[src/rtl/pkt_mon_pkg.sv]
// Shared types and helpers for the packet train monitor.
package pkt_mon_pkg;

   typedef enum logic [1:0] {
      IDLE    = 2'd0,
      IN_PKT  = 2'd1,
      GAP     = 2'd2,
      DISCARD = 2'd3
   } state_t;

   localparam logic [31:0] GAP_SAT  = 32'hFFFF_FFFF;
   localparam int          STRB_MAX = 128;

   // True when the strobe is of the form 2^k-1 (low bytes only, no holes); zero also qualifies.
   function automatic logic strb_contiguous(input logic [STRB_MAX-1:0] s);
      return ((s & (s + STRB_MAX'(1))) == '0);
   endfunction

endpackage

[src/rtl/strb_check.sv]
// Combinational strobe qualifier: byte popcount plus zero / contiguous / all-ones flags.
// Zero latency; no flow control.
module strb_check
   import pkt_mon_pkg::*;
#(
   parameter  int BYTES = 32,
   localparam int CW    = $clog2(BYTES) + 1
) (
   input  logic [BYTES-1:0] strb_i,
   output logic [CW-1:0]    popcnt_o,
   output logic             zero_o,
   output logic             contig_o,
   output logic             all_ones_o
);

   always_comb begin
      popcnt_o = '0;
      for (int i = 0; i < BYTES; i++) begin
         popcnt_o = popcnt_o + CW'(strb_i[i]);
      end
   end

   assign zero_o     = ~|strb_i;
   assign all_ones_o = &strb_i;
   assign contig_o   = strb_contiguous(STRB_MAX'(strb_i));

endmodule

[src/rtl/packet_train_monitor.sv]
// AXI4-Stream sink gathering per-train packet statistics; stats update 1 cycle after each beat.
// tready is a constant 1 once out of reset, so the monitor never backpressures.
module packet_train_monitor
   import pkt_mon_pkg::*;
#(
   parameter int C_S_AXIS_DATA_WIDTH  = 256,
   parameter int C_S_AXIS_TUSER_WIDTH = 128,
   parameter int TIMESTAMP_WIDTH      = 64,
   parameter int MAX_BEATS            = 64
) (
   input  logic                              axi_aclk,
   input  logic                              reset,
   input  logic [C_S_AXIS_DATA_WIDTH-1:0]    s_axis_tdata,
   input  logic [C_S_AXIS_DATA_WIDTH/8-1:0]  s_axis_tstrb,
   input  logic [C_S_AXIS_TUSER_WIDTH-1:0]   s_axis_tuser,
   input  logic                              s_axis_tvalid,
   output logic                              s_axis_tready,
   input  logic                              s_axis_tlast,
   input  logic [TIMESTAMP_WIDTH-1:0]        stamp_counter,
   input  logic                              clear,
   input  logic [31:0]                       expected_packets,
   output logic [31:0]                       pkt_count,
   output logic [63:0]                       byte_count,
   output logic [TIMESTAMP_WIDTH-1:0]        first_ts,
   output logic [TIMESTAMP_WIDTH-1:0]        last_ts,
   output logic [31:0]                       min_gap,
   output logic [31:0]                       max_gap,
   output logic [15:0]                       giant_count,
   output logic [15:0]                       strb_err_count,
   output logic                              train_done,
   output logic                              busy
);

   localparam int BYTES = C_S_AXIS_DATA_WIDTH / 8;
   localparam int CW    = $clog2(BYTES) + 1;
   localparam int BCW   = $clog2(MAX_BEATS) + 1;
   localparam int TSW   = TIMESTAMP_WIDTH;

   state_t               state_q, state_d;
   logic                 tready_q, busy_q;
   logic [31:0]          pkt_q, pkt_d, min_gap_q, min_gap_d, max_gap_q, max_gap_d;
   logic [63:0]          byte_q, byte_d;
   logic [TSW-1:0]       first_ts_q, first_ts_d, last_ts_q, last_ts_d, prev_end_q, prev_end_d;
   logic [15:0]          giant_q, giant_d, serr_q, serr_d;
   logic                 done_q, done_d, err_q, err_d, clr_disc_q, clr_disc_d;
   logic [BCW-1:0]       beat_cnt_q, beat_cnt_d, cnt_inc;

   logic [CW-1:0]        popcnt;
   logic                 strb_zero, strb_contig, strb_all_ones;
   logic                 beat, beat_err, end_pkt, end_err, in_pkt;
   logic [TSW-1:0]       gap_raw;
   logic [31:0]          gap;
   logic                 unused_ok;

   strb_check #(.BYTES(BYTES)) u_strb_check (
      .strb_i     (s_axis_tstrb),
      .popcnt_o   (popcnt),
      .zero_o     (strb_zero),
      .contig_o   (strb_contig),
      .all_ones_o (strb_all_ones)
   );

   assign unused_ok = ^{s_axis_tdata, s_axis_tuser};
   assign beat      = s_axis_tvalid & tready_q;
   assign beat_err  = strb_zero | ~strb_contig | (~s_axis_tlast & ~strb_all_ones);
   assign gap_raw   = stamp_counter - prev_end_q;
   assign gap       = (|gap_raw[TSW-1:32]) ? GAP_SAT : gap_raw[31:0];
   assign cnt_inc   = beat_cnt_q + BCW'(1);
   assign in_pkt    = (state_q == IN_PKT) || (state_q == DISCARD);

   always_comb begin
      state_d    = state_q;
      pkt_d      = pkt_q;
      byte_d     = byte_q;
      first_ts_d = first_ts_q;
      last_ts_d  = last_ts_q;
      prev_end_d = prev_end_q;
      min_gap_d  = min_gap_q;
      max_gap_d  = max_gap_q;
      giant_d    = giant_q;
      serr_d     = serr_q;
      done_d     = done_q;
      err_d      = err_q;
      beat_cnt_d = beat_cnt_q;
      clr_disc_d = clr_disc_q;
      end_pkt    = 1'b0;
      end_err    = 1'b0;
      if (clear) begin
         pkt_d      = '0;
         byte_d     = '0;
         first_ts_d = '0;
         last_ts_d  = '0;
         prev_end_d = '0;
         min_gap_d  = GAP_SAT;
         max_gap_d  = '0;
         giant_d    = '0;
         serr_d     = '0;
         done_d     = 1'b0;
         err_d      = 1'b0;
         beat_cnt_d = '0;
         // Leftover beats of an interrupted packet are dropped, then the train restarts from IDLE.
         if ((in_pkt && !(beat && s_axis_tlast)) || (beat && !s_axis_tlast)) begin
            state_d    = DISCARD;
            clr_disc_d = 1'b1;
         end else begin
            state_d    = IDLE;
            clr_disc_d = 1'b0;
         end
      end else if (beat) begin
         byte_d = byte_q + 64'(popcnt);
         unique case (state_q)
            IDLE, GAP: begin
               if (state_q == IDLE) begin
                  first_ts_d = stamp_counter;
               end else begin
                  if (gap < min_gap_q) min_gap_d = gap;
                  if (gap > max_gap_q) max_gap_d = gap;
               end
               if (s_axis_tlast) begin
                  end_pkt = 1'b1;
                  end_err = beat_err;
               end else begin
                  state_d    = IN_PKT;
                  beat_cnt_d = BCW'(1);
                  err_d      = beat_err;
               end
            end
            IN_PKT: begin
               if (s_axis_tlast) begin
                  end_pkt = 1'b1;
                  end_err = err_q | beat_err;
               end else if (cnt_inc == BCW'(MAX_BEATS)) begin
                  if (giant_q != 16'hFFFF) giant_d = giant_q + 16'd1;
                  state_d = DISCARD;
               end else begin
                  beat_cnt_d = cnt_inc;
                  err_d      = err_q | beat_err;
               end
            end
            DISCARD: begin
               if (s_axis_tlast) begin
                  prev_end_d = stamp_counter;
                  state_d    = clr_disc_q ? IDLE : GAP;
                  clr_disc_d = 1'b0;
               end
            end
            default: state_d = IDLE;
         endcase
         if (end_pkt) begin
            state_d    = GAP;
            prev_end_d = stamp_counter;
            if (!end_err) begin
               if (pkt_q != 32'hFFFF_FFFF) pkt_d = pkt_q + 32'd1;
               last_ts_d = stamp_counter;
               if ((pkt_d == expected_packets) && (expected_packets != 32'd0)) done_d = 1'b1;
            end else if (serr_q != 16'hFFFF) begin
               serr_d = serr_q + 16'd1;
            end
         end
      end
   end

   always_ff @(posedge axi_aclk) begin
      if (reset) begin
         state_q    <= IDLE;
         tready_q   <= 1'b0;
         busy_q     <= 1'b0;
         pkt_q      <= '0;
         byte_q     <= '0;
         first_ts_q <= '0;
         last_ts_q  <= '0;
         prev_end_q <= '0;
         min_gap_q  <= GAP_SAT;
         max_gap_q  <= '0;
         giant_q    <= '0;
         serr_q     <= '0;
         done_q     <= 1'b0;
         err_q      <= 1'b0;
         beat_cnt_q <= '0;
         clr_disc_q <= 1'b0;
      end else begin
         state_q    <= state_d;
         tready_q   <= 1'b1;
         busy_q     <= (state_d == IN_PKT) || (state_d == DISCARD);
         pkt_q      <= pkt_d;
         byte_q     <= byte_d;
         first_ts_q <= first_ts_d;
         last_ts_q  <= last_ts_d;
         prev_end_q <= prev_end_d;
         min_gap_q  <= min_gap_d;
         max_gap_q  <= max_gap_d;
         giant_q    <= giant_d;
         serr_q     <= serr_d;
         done_q     <= done_d;
         err_q      <= err_d;
         beat_cnt_q <= beat_cnt_d;
         clr_disc_q <= clr_disc_d;
      end
   end

   assign s_axis_tready  = tready_q;
   assign busy           = busy_q;
   assign pkt_count      = pkt_q;
   assign byte_count     = byte_q;
   assign first_ts       = first_ts_q;
   assign last_ts        = last_ts_q;
   assign min_gap        = min_gap_q;
   assign max_gap        = max_gap_q;
   assign giant_count    = giant_q;
   assign strb_err_count = serr_q;
   assign train_done     = done_q;

endmodule

[config.mk]
export PLATFORM = asap7
export DESIGN_NAME = packet_train_monitor
export DESIGN_NICKNAME = d
export VERILOG_FILES = /design/src/rtl/pkt_mon_pkg.sv /design/src/rtl/strb_check.sv /design/src/rtl/packet_train_monitor.sv
export SDC_FILE = /design/constraint.sdc
export NUM_CORES = 1
export LEC_CHECK = 0
export BUFFER_PORTS_ARGS = -buffer_cell BUFx4_ASAP7_75t_R
export CELL_PAD_IN_SITES_DETAIL_PLACEMENT = 2
export CELL_PAD_IN_SITES_GLOBAL_PLACEMENT = 2
export CORE_ASPECT_RATIO = 0.6
export CORE_UTILIZATION = 36
export CORNER = WC
export CTS_CLUSTER_SIZE = 25
export DETAILED_ROUTE_END_ITERATION = 12
export GPL_ROUTABILITY_DRIVEN = 1
export PLACE_DENSITY_LB_ADDON = 0.1
export SYNTH_ARGS = -nofsm -noshare
export SYNTH_HDL_FRONTEND = slang
export SYNTH_SLANG_ARGS = --single-unit
[constraint.sdc]
# times in ps, capacitances in fF
create_clock -name axi_aclk -period 5030 [get_ports axi_aclk]
set_input_delay 503 -clock axi_aclk [delete_from_list [all_inputs] [get_ports axi_aclk]]
set_output_delay 503 -clock axi_aclk [all_outputs]
set_load 0.5 [all_outputs]
==> impl_metrics.toml, run 1 <==
[clocking]
cts_hold_buf = 0
cts_buffer_depth = 3
insertion_delay_ps = 120
clk_pin_slew_ps = 22
h-tree-depth = 1
numCtsBuffers = 25
cts_tree = "built"
ctsRootBufferMaster = "BUFx16f"
cts_setup_buffers = 0
cts_resized = 0
clock-sinks = 397

[floorplanning]
die_h_um = 28.1
core-area_sq_um = 1130
dieArea_sq_um = 1280
start_util_pct = 36.3
die_x_um = 45.5
io_pins = 840
rows = 96

[synth]
synthesis.nets = 3978
netlist_area_sq_um = 409
yosys_register_bits = 397
syn_area_per_cell_sq_um = 0.119
synth_top_area_share_pct = 28.3
yosysSeqAreaShare_pct = 28.3
ys.flop_type = "DFFHQNx1"
yosysUniqueCellTypes = 47
syn_inst = 3432
synth_area_leaders = "DFFHQNx1 28%, OA211x2 8.0%, NAND2x1 7.0%, XNOR2x2 5.8%, BUFx2 5.8%"
async_flop_share_pct = 0
synth_top_cell_by_area = "DFFHQNx1"
yosys_warnings = 1

[sta]
setup_viol = 0
finalSetupTns_ps = 0
rsz0062_at_grt = "false"
hold_slack_ps = 79.8
tightest_slew_ps = 368
fin_skew_ps = 13.2
fin_crit_sh_pct = 51.4
report.final.slew_viol_count = 45
timing.slew.headroom_pct = -15.1
hold_violations = 0
period_needed_ps = 2587
setup_ws_ps = 2443
clock.fmax_mhz = 387

[route]
wl_m2_mm = 6.11
drc = 0
wl_per_cell_um = 3.29
m4_length_mm = 1.13
drt-total-wl_mm = 12.6
via_per_inst = 8.43
drtIter0Drc = 607
ant_nets = 0
first_pass_iters = 4
vias = 32400
dr_wl_m3_mm = 5.02

[run_status]
violations = "slew limit"
status = "finished, violations left"

[cells_and_area]
antenna_cells = 0
ff_latch_area_sq_um = 116
final_nets = 4130
layout-drive-gt1-share_pct = 40.7
fillerInstances = 6748
synthToLayoutAreaGrowth_pct = 10.6
multiInputGateArea_sq_um = 248

[worst_setup_path]
path_buf_inv = 9
crit_arrival_ps = 2677
cp.required_ps = 5120
cp_slowest_cell = "OR4x1"
start_kind = "input pin"
worstSetupPathType = "input pin to flip-flop"
critical_path.most_common_cell = "FAx1"
critPathTopFamily = "simple AND/OR/NAND/NOR gates"
endpoint_kind = "flip-flop"
critical_path.max_stage_delay_ps = 118
crit_fanout = 13

[power_and_ir_drop]
p_leak_nw = 6560
ir_drop_mv = 0.298
p_per_area_nw_per_um2 = 473
finalPower_uw = 214

[grt]
grt_use_total_pct = 11.4
overflow = 0
grt_pass1_wl_mm = 18.4
m3_usage_pct = 18.9
m2_usage_pct = 31.8
grt_busiest_layer = "M2"
grt_pass1_vias = 29800
gr-usage-m4_pct = 3.40
grt_max_degree = 130

[placement]
globalplace.congestion = 0.602
post-place-ws_ps = 2308
dp_hpwl_mm = 10.1
port_buffers = 455

[flow_run]
drv_cap = 0

[min_path]
hold_class = "flip-flop to flip-flop"
[synthesized netlist by cell type (4+ instances only)]
master,count
OA22x2,4
AND5x1,17
BUFx2,323
AOI221x1,35
OR3x1,118
FAx1,29
NOR3x1,6
XOR2x2,103
MAJx2,40
AO32x1,19
BUFx6f,9
AND4x1,63
AND2x2,187
DFFHQNx1,397
BUFx3,13
AO222x2,4
NOR2x1,67
AO221x1,32
OA21x2,62
OR5x1,43
NAND3x1,9
NAND2x1,328
INVx1,440
AND3x1,147
OR4x1,61
XNOR2x2,149
AOI211x1,19
OR2x2,102
OA211x2,282
AO22x1,13
AO21x1,192
AOI22x1,8
OAI21x1,58
OA31x2,4
AOI21x1,32
[layout by cell type (no fill, tap or decap), types with 8 or more instances in the layout]
cell,instances
AOI221x1,35
OR4x1,61
AND5x1,17
AND4x1,63
OA21x2,62
MAJx2,40
AOI21x1,32
AOI22x1,8
AO32x1,19
AO221x1,31
DFFHQNx1,397
XNOR2x2,149
AND2x2,187
INVx1,440
OAI21x1,58
AND3x1,147
OR2x2,102
AOI211x1,19
AO22x1,13
NAND2x1,328
BUFx24,24
OR5x1,43
AO21x1,192
NAND3x1,9
OA211x2,282
FAx1,29
XOR2x2,103
BUFx4,455
NOR2x1,67
OR3x1,118
[cell type report]
cell class              count  area share [%]
inverters                 440            4.25
clock buffers              36            2.83
well taps                 241            1.55
multi-input cells        2248            54.8
flip-flops and latches    397            25.6
repair buffers            472            10.6
clock inverters             8           0.319
[path summary, 6_finish.rpt]
| path | startpoint | to | slack, ps | depth (start not counted) |
|---|---|---|---|---|
| setup reg to reg | prev_end_q[0] | max_gap[1] | 3342 | 21 |
| hold reg to reg | train_done | train_done | 80 | 1 |
| setup / recovery | s_axis_tstrb[14] | byte_count[61] | 2443 | 36 |
| hold / removal | train_done | train_done | 80 | 1 |
[worst register-to-register path, stage delays in order (launching register included)]
cell	delay (ps)
DFFHQNx1	105
OR2x2	53
FAx1	45
INVx1	29
MAJx2	53
OA211x2	63
OA211x2	61
OA211x2	61
OA21x2	53
AO21x1	41
XNOR2x2	52
AND4x1	122
AND4x1	77
BUFx5	87
NAND2x1	139
XNOR2x2	66
OA21x2	37
AND4x1	63
AND5x1	76
OR2x2	126
AO21x2	178
AOI221x1	82
[per-layer routing]
layer,vias to the layer above,part of all wire [%]
M4,306,8.9
M6,0,0
M7,-,0
M2,18600,48
M1,11800,-
M5,0,3.1
M3,1678,40
[sequential cells by signal (all words and copies together) (netlist names), 2 cells and up]
register	cells
strb_err_count	16
last_ts	64
first_ts	64
giant_count	16
beat_cnt_q	7
pkt_count	32
min_gap	32
byte_count	64
state_q	2
prev_end_q	64
max_gap	32
[stage by stage]
step	instances	cell area, sq um	util (%)
2_1_floorplan	3432	409	-
3_3_place_gp	3798	438	38.9
3_5_place_dp	3798	438	38.9
4_1_cts	3842	453	40.2
5_1_grt	3842	453	40.2
6_report	3842	453	40.2
[logic make-up after synthesis]
logic type | share of synthesized area, %
fa+ha+maj | 2.73
simple gates | 25.7
compound gates | 22.2
xor+xnor | 9.92
buf+inv | 11.1
flops | 28.3
[report_power, final]
group          internal (mW)  switching [mW]
sequential            0.0752         0.00104
clock                 0.0456          0.0295
combinational         0.0261          0.0301
total                  0.147          0.0606
Power figures use the tool's default switching activity.
==> run 2, diff against run 1 <==
--- a/config.mk
+++ b/config.mk
@@ -9,7 +9,7 @@
 export CELL_PAD_IN_SITES_DETAIL_PLACEMENT = 2
 export CELL_PAD_IN_SITES_GLOBAL_PLACEMENT = 2
 export CORE_ASPECT_RATIO = 0.6
-export CORE_UTILIZATION = 36
+export CORE_UTILIZATION = 30
 export CORNER = WC
 export CTS_CLUSTER_SIZE = 25
 export DETAILED_ROUTE_END_ITERATION = 12
==> constraint.sdc (replaced) <==
# times in ps, capacitances in fF
create_clock -name axi_aclk -period 2280 [get_ports axi_aclk]
set_input_delay 228 -clock axi_aclk [delete_from_list [all_inputs] [get_ports axi_aclk]]
set_output_delay 228 -clock axi_aclk [all_outputs]
set_load 0.5 [all_outputs]
==> run 2 against run 1 <==
The flow still finishes with violations (slew limit). Count of clock-buffer cells in the layout rose by 3. Clock power up 130%. Via count rose by 0.15%. Hold slack better by 9.8 ps. Combinational power increased by 110%. Final area up 0.51%. Total power grew 120%. Utilization fell by 6.5 points. Sequential cell count stayed put. Global-route usage fell by 1.5 points.
==> impl_metrics.toml, run 2 (synthesized netlist as in run 1, its figures left out) <==
[worst_setup_path]
critical_path.max_stage_delay_ps = 91
cp.required_ps = 2383
endpoint_kind = "flip-flop"
rrSetupSlack_ps = 609
reg2reg_depth = 22
r2r-end = "min_gap[7]"
critical_path.most_common_cell = "FAx1"
worstSetupPathType = "input pin to flip-flop"
crit_arrival_ps = 2271
crit_fanout = 3
cp_slowest_cell = "FAx1"
r2r_start = "prev_end_q[0]"
start_kind = "input pin"

[min_path]
hold_class = "flip-flop to flip-flop"
min_path_cells = 1
min_from = "giant_count[15]"
min_to = "giant_count[15]"

[power_and_ir_drop]
swShare_pct = 28.5
comb_power_share_pct = 28.0
seqPwrFrac_pct = 35.8
p_switching_uw = 135
clkPwrFrac_pct = 36.1
ir_drop_mv = 0.952
p_leak_nw = 6600
finalPower_uw = 472
p_per_area_nw_per_um2 = 1040
intPower_uw = 331

[placement]
globalplace.congestion = 0.604
dp_hpwl_mm = 10.4
place_inst = 3844
placed_area_sq_um = 441
port_buffers = 455

[clocking]
insertion_delay_ps = 122
h-tree-depth = 1
clk_pin_slew_ps = 22
cts_hold_buf = 0
cts_tree = "built"
ctsRootBufferMaster = "BUFx16f"
numCtsBuffers = 25
cts_resized = 0
cts_buffer_depth = 3
clock-sinks = 397
cts_setup_buffers = 0

[route]
first_pass_iters = 4
vias = 32400
ant_nets = 0
drc = 0
drtIter0Drc = 674
wl_per_cell_um = 3.35
drt-total-wl_mm = 13.0
via_per_inst = 8.34

[floorplanning]
core-area_sq_um = 1350
die_x_um = 49.7
rows = 105
die_h_um = 30.6
io_pins = 840
start_util_pct = 30.3
dieArea_sq_um = 1520

[sta]
setup_viol = 0
fin_skew_ps = 15.6
fin_crit_sh_pct = 95.1
rsz0062_at_grt = "false"
tightest_slew_ps = 428
period_needed_ps = 2169
clock.fmax_mhz = 461
timing.slew.headroom_pct = -33.6
hold_slack_ps = 89.6
report.final.slew_viol_count = 46
hold_violations = 0

[cells_and_area]
fillerInstances = 7561
antenna_cells = 0
final_nets = 4154
layout_common_cells = "455 x BUFx4, 440 x INVx1, 397 x DFFHQNx1, 328 x NAND2x1, 282 x OA211x2"
layout-drive-gt1-share_pct = 41.1
final_cells = 3889
synthToLayoutAreaGrowth_pct = 11.1
utilization_pct = 33.7
fin_area_sq_um = 455
final_common_cell = "BUFx4"

[grt]
overflow = 0
grt_pass1_wl_mm = 18.8
grt_max_degree = 96
grt_pass1_vias = 29900
grt_use_total_pct = 9.85

[run_status]
status = "finished, violations left"
violations = "slew limit"

[flow_run]
drv_cap = 0
run 2: worst max-delay path: cells and delay by family:
kind / cells / cell delay [ps]
adder cells (fa/ha/maj): 13 / 851
AND/OR/NAND/NOR: 12 / 763
buffers and inverters: 10 / 320
XOR/XNOR: 1 / 56
AO/OA/AOI/OAI: 2 / 46
run 2: worst max path at each step:
| stage | to | cells after the start | start | slack (ps) |
|---|---|---|---|---|
| 5_1_grt | byte_count[60] | 38 | s_axis_tstrb[0] | 35 |
| 3_5_place_dp | byte_count[60] | 36 | s_axis_tstrb[0] | -8 |
| 4_1_cts | byte_count[60] | 38 | s_axis_tstrb[0] | 114 |
| 2_1_floorplan | byte_count[53] | 39 | s_axis_tstrb[1] | 51 |
| 6_report | byte_count[60] | 38 | s_axis_tstrb[0] | 111 |
| 3_3_place_gp | byte_count[60] | 36 | s_axis_tstrb[1] | -10 |
run 2: power by group through the flow:
stage | combinational [mW] | sequential, mW | clock (mW)
2_1_floorplan | 0.106 | 0.174 | 0
3_3_place_gp | 0.132 | 0.175 | 0
3_5_place_dp | 0.133 | 0.175 | 0
4_1_cts | 0.133 | 0.169 | 0.174
5_1_grt | 0.140 | 0.169 | 0.179
6_report | 0.132 | 0.169 | 0.171
run 2: cell type report:
type	instances	area, sq um	area share [%]
multi-input combinational	2248	248	54.5
timing repair buffer	496	49.9	11.0
clock buffer	39	13.6	3.00
sequential	397	116	25.4
inverter	440	19.2	4.23
clock inverter	6	0.612	0.135
tap	263	7.67	1.69
run 2: metrics by stage:
| stage | setup slack (ps) | TNS [ps] |
|---|---|---|
| after detailed placement | -8.46 | -8.46 |
| after floorplan | 51.2 | 0 |
| after CTS | 114 | 0 |
| after global routing | 35.1 | 0 |
| final | 111 | 0 |
| after global placement | -10.2 | -10.2 |
run 2: per-layer routing:
layer	vias to the layer above	routed length (um)	track usage [%]
M1	11900	-	-
M2	18700	6500	27.6
M3	1567	5120	16.2
M4	317	1030	2.92
M5	6	381	1.68
M6	0	3	0
M7	-	0	0
==> run 3, diff against run 2 <==
--- a/config.mk
+++ b/config.mk
@@ -9,7 +9,7 @@
 export CELL_PAD_IN_SITES_DETAIL_PLACEMENT = 2
 export CELL_PAD_IN_SITES_GLOBAL_PLACEMENT = 2
 export CORE_ASPECT_RATIO = 0.6
-export CORE_UTILIZATION = 30
+export CORE_UTILIZATION = 34
 export CORNER = WC
 export CTS_CLUSTER_SIZE = 25
 export DETAILED_ROUTE_END_ITERATION = 12
==> constraint.sdc (replaced) <==
# times in ps, capacitances in fF
create_clock -name axi_aclk -period 2260 [get_ports axi_aclk]
set_input_delay 226 -clock axi_aclk [delete_from_list [all_inputs] [get_ports axi_aclk]]
set_output_delay 226 -clock axi_aclk [all_outputs]
set_load 0.5 [all_outputs]
==> run 3 against run 2 <==
The flow still finishes with violations (slew limit). Worst setup slack worse by 15 ps. Sequential share of layout area about the same. Final area about the same. Count of clock-buffer cells in the layout down 6. Wire length down 0.31%. First-iteration DRC count up 0.15%. Die area down 11%. Clock power down 5%. Cell count down 0.21%. Clock skew down 0.47 ps. Largest cell class unchanged.
==> impl_metrics.toml, run 3 (synthesized netlist as in run 1, its figures left out) <==
[route]
via_per_inst = 8.44
drt-total-wl_mm = 13.0
drc = 0
wl_per_cell_um = 3.35
ant_nets = 0
drtIter0Drc = 675
vias = 32800
first_pass_iters = 4

[floorplanning]
die_h_um = 28.9
rows = 99
dieArea_sq_um = 1350
die_x_um = 46.8
io_pins = 840
start_util_pct = 34.2
core-area_sq_um = 1200

[grt]
grt_pass1_wl_mm = 18.9
grt_max_degree = 110
overflow = 0
grt_pass1_vias = 30000
grt_use_total_pct = 11.1

[power_and_ir_drop]
p_per_area_nw_per_um2 = 1030
ir_drop_mv = 0.802
swShare_pct = 29.4
comb_power_share_pct = 28.7
finalPower_uw = 468
intPower_uw = 324
p_switching_uw = 137
seqPwrFrac_pct = 36.5
p_leak_nw = 6600
clkPwrFrac_pct = 34.8

[clocking]
clk_pin_slew_ps = 23
cts_resized = 0
ctsRootBufferMaster = "BUFx16f"
cts_tree = "built"
numCtsBuffers = 25
clock-sinks = 397
cts_hold_buf = 0
h-tree-depth = 1
cts_buffer_depth = 3
insertion_delay_ps = 123
cts_setup_buffers = 0

[min_path]
min_path_cells = 1
hold_class = "flip-flop to flip-flop"
min_from = "train_done"
min_to = "train_done"

[worst_setup_path]
critPathTopFamily = "adder cells"
endpoint_kind = "flip-flop"
r2r_start = "prev_end_q[0]"
critical_path.most_common_cell = "FAx1"
start_kind = "input pin"
crit_fanout = 5
rrSetupSlack_ps = 616
cp_slowest_cell = "FAx1"
r2r-end = "max_gap[23]"
crit_arrival_ps = 2266
worstSetupPathType = "input pin to flip-flop"
critical_path.max_stage_delay_ps = 113
cp.required_ps = 2362
path_buf_inv = 8
reg2reg_depth = 21

[cells_and_area]
layout-drive-gt1-share_pct = 41.2
utilization_pct = 38.0
fillerInstances = 7044
layout_common_cells = "455 x BUFx4, 440 x INVx1, 397 x DFFHQNx1, 328 x NAND2x1, 282 x OA211x2"
final_common_cell = "BUFx4"
final_nets = 4161
antenna_cells = 0
final_cells = 3881
synthToLayoutAreaGrowth_pct = 11.2
fin_area_sq_um = 455

[placement]
port_buffers = 455
placed_area_sq_um = 441
post-place-ws_ps = -23.4
dp_hpwl_mm = 10.3
globalplace.congestion = 0.606
place_inst = 3834

[sta]
tightest_slew_ps = 331
clock.fmax_mhz = 462
timing.slew.headroom_pct = -3.46
report.final.slew_viol_count = 43
finalSetupTns_ps = 0
setup_ws_ps = 96.1
hold_slack_ps = 80.9
hold_violations = 0
setup_viol = 0
fin_skew_ps = 15.1
fin_crit_sh_pct = 95.7
period_needed_ps = 2164
rsz0062_at_grt = "false"

[run_status]
status = "finished, violations left"
violations = "slew limit"

[flow_run]
drv_cap = 0
==> run 3: worst register-to-register path, stage by stage (launching register included) <==
cell and delay [ps]:
DFFHQNx1 105, OR2x2 54, FAx1 45, INVx1 28, MAJx2 52, OA211x2 65, OA211x2 62, OA211x2 59
OA21x2 53, AO21x1 41, XNOR2x2 50, AND4x1 126, AND4x1 97, BUFx6f 62, NAND2x1 92, XNOR2x2 61
OA21x2 38, AND4x1 63, AND5x1 77, OR2x2 130, AO21x2 176, AOI211x1 83
==> run 3: layout make-up <==
class / instances / area (sq um) / share of cell area [%]
Clock buffer: 33 / 11.9 / 2.62
Tap cell: 248 / 7.23 / 1.59
Inverter: 440 / 19.2 / 4.23
Timing Repair Buffer: 503 / 51.0 / 11.2
Clock inverter: 12 / 1.88 / 0.413
Sequential cell: 397 / 116 / 25.4
Multi-Input combinational cell: 2248 / 248 / 54.5
==> run 3: routing by layer <==
layer / up-vias / share of wire (%) / wire length (um) / global-route usage, %
M5: 0 / 3.2 / 410 / 2.02
M6: 0 / 0 / 0 / 0
M4: 335 / 9.1 / 1190 / 3.38
M2: 18700 / 48 / 6260 / 30.8
M1: 11900 / - / - / -
M7: - / 0 / 0 / 0
M3: 1783 / 39 / 5130 / 18.5
==> run 3: worst max-delay path by stage <==
stage	startpoint	endpoint	slack, ps	depth (start not counted)
2_1_floorplan	s_axis_tstrb[1]	byte_count[53]	33	39
3_3_place_gp	s_axis_tstrb[0]	byte_count[60]	-12	38
3_5_place_dp	s_axis_tstrb[1]	byte_count[60]	-23	38
4_1_cts	s_axis_tstrb[1]	byte_count[60]	96	38
5_1_grt	s_axis_tstrb[1]	byte_count[60]	8	38
6_report	s_axis_tstrb[1]	byte_count[60]	96	36
==> run 3: power groups by stage <==
stage / combinational [mW] / clock [mW] / sequential (mW)
global route: 0.143 / 0.171 / 0.171
CTS: 0.135 / 0.166 / 0.171
global placement: 0.133 / 0 / 0.176
finish: 0.134 / 0.163 / 0.171
floorplan: 0.107 / 0 / 0.176
detailed placement: 0.135 / 0 / 0.176
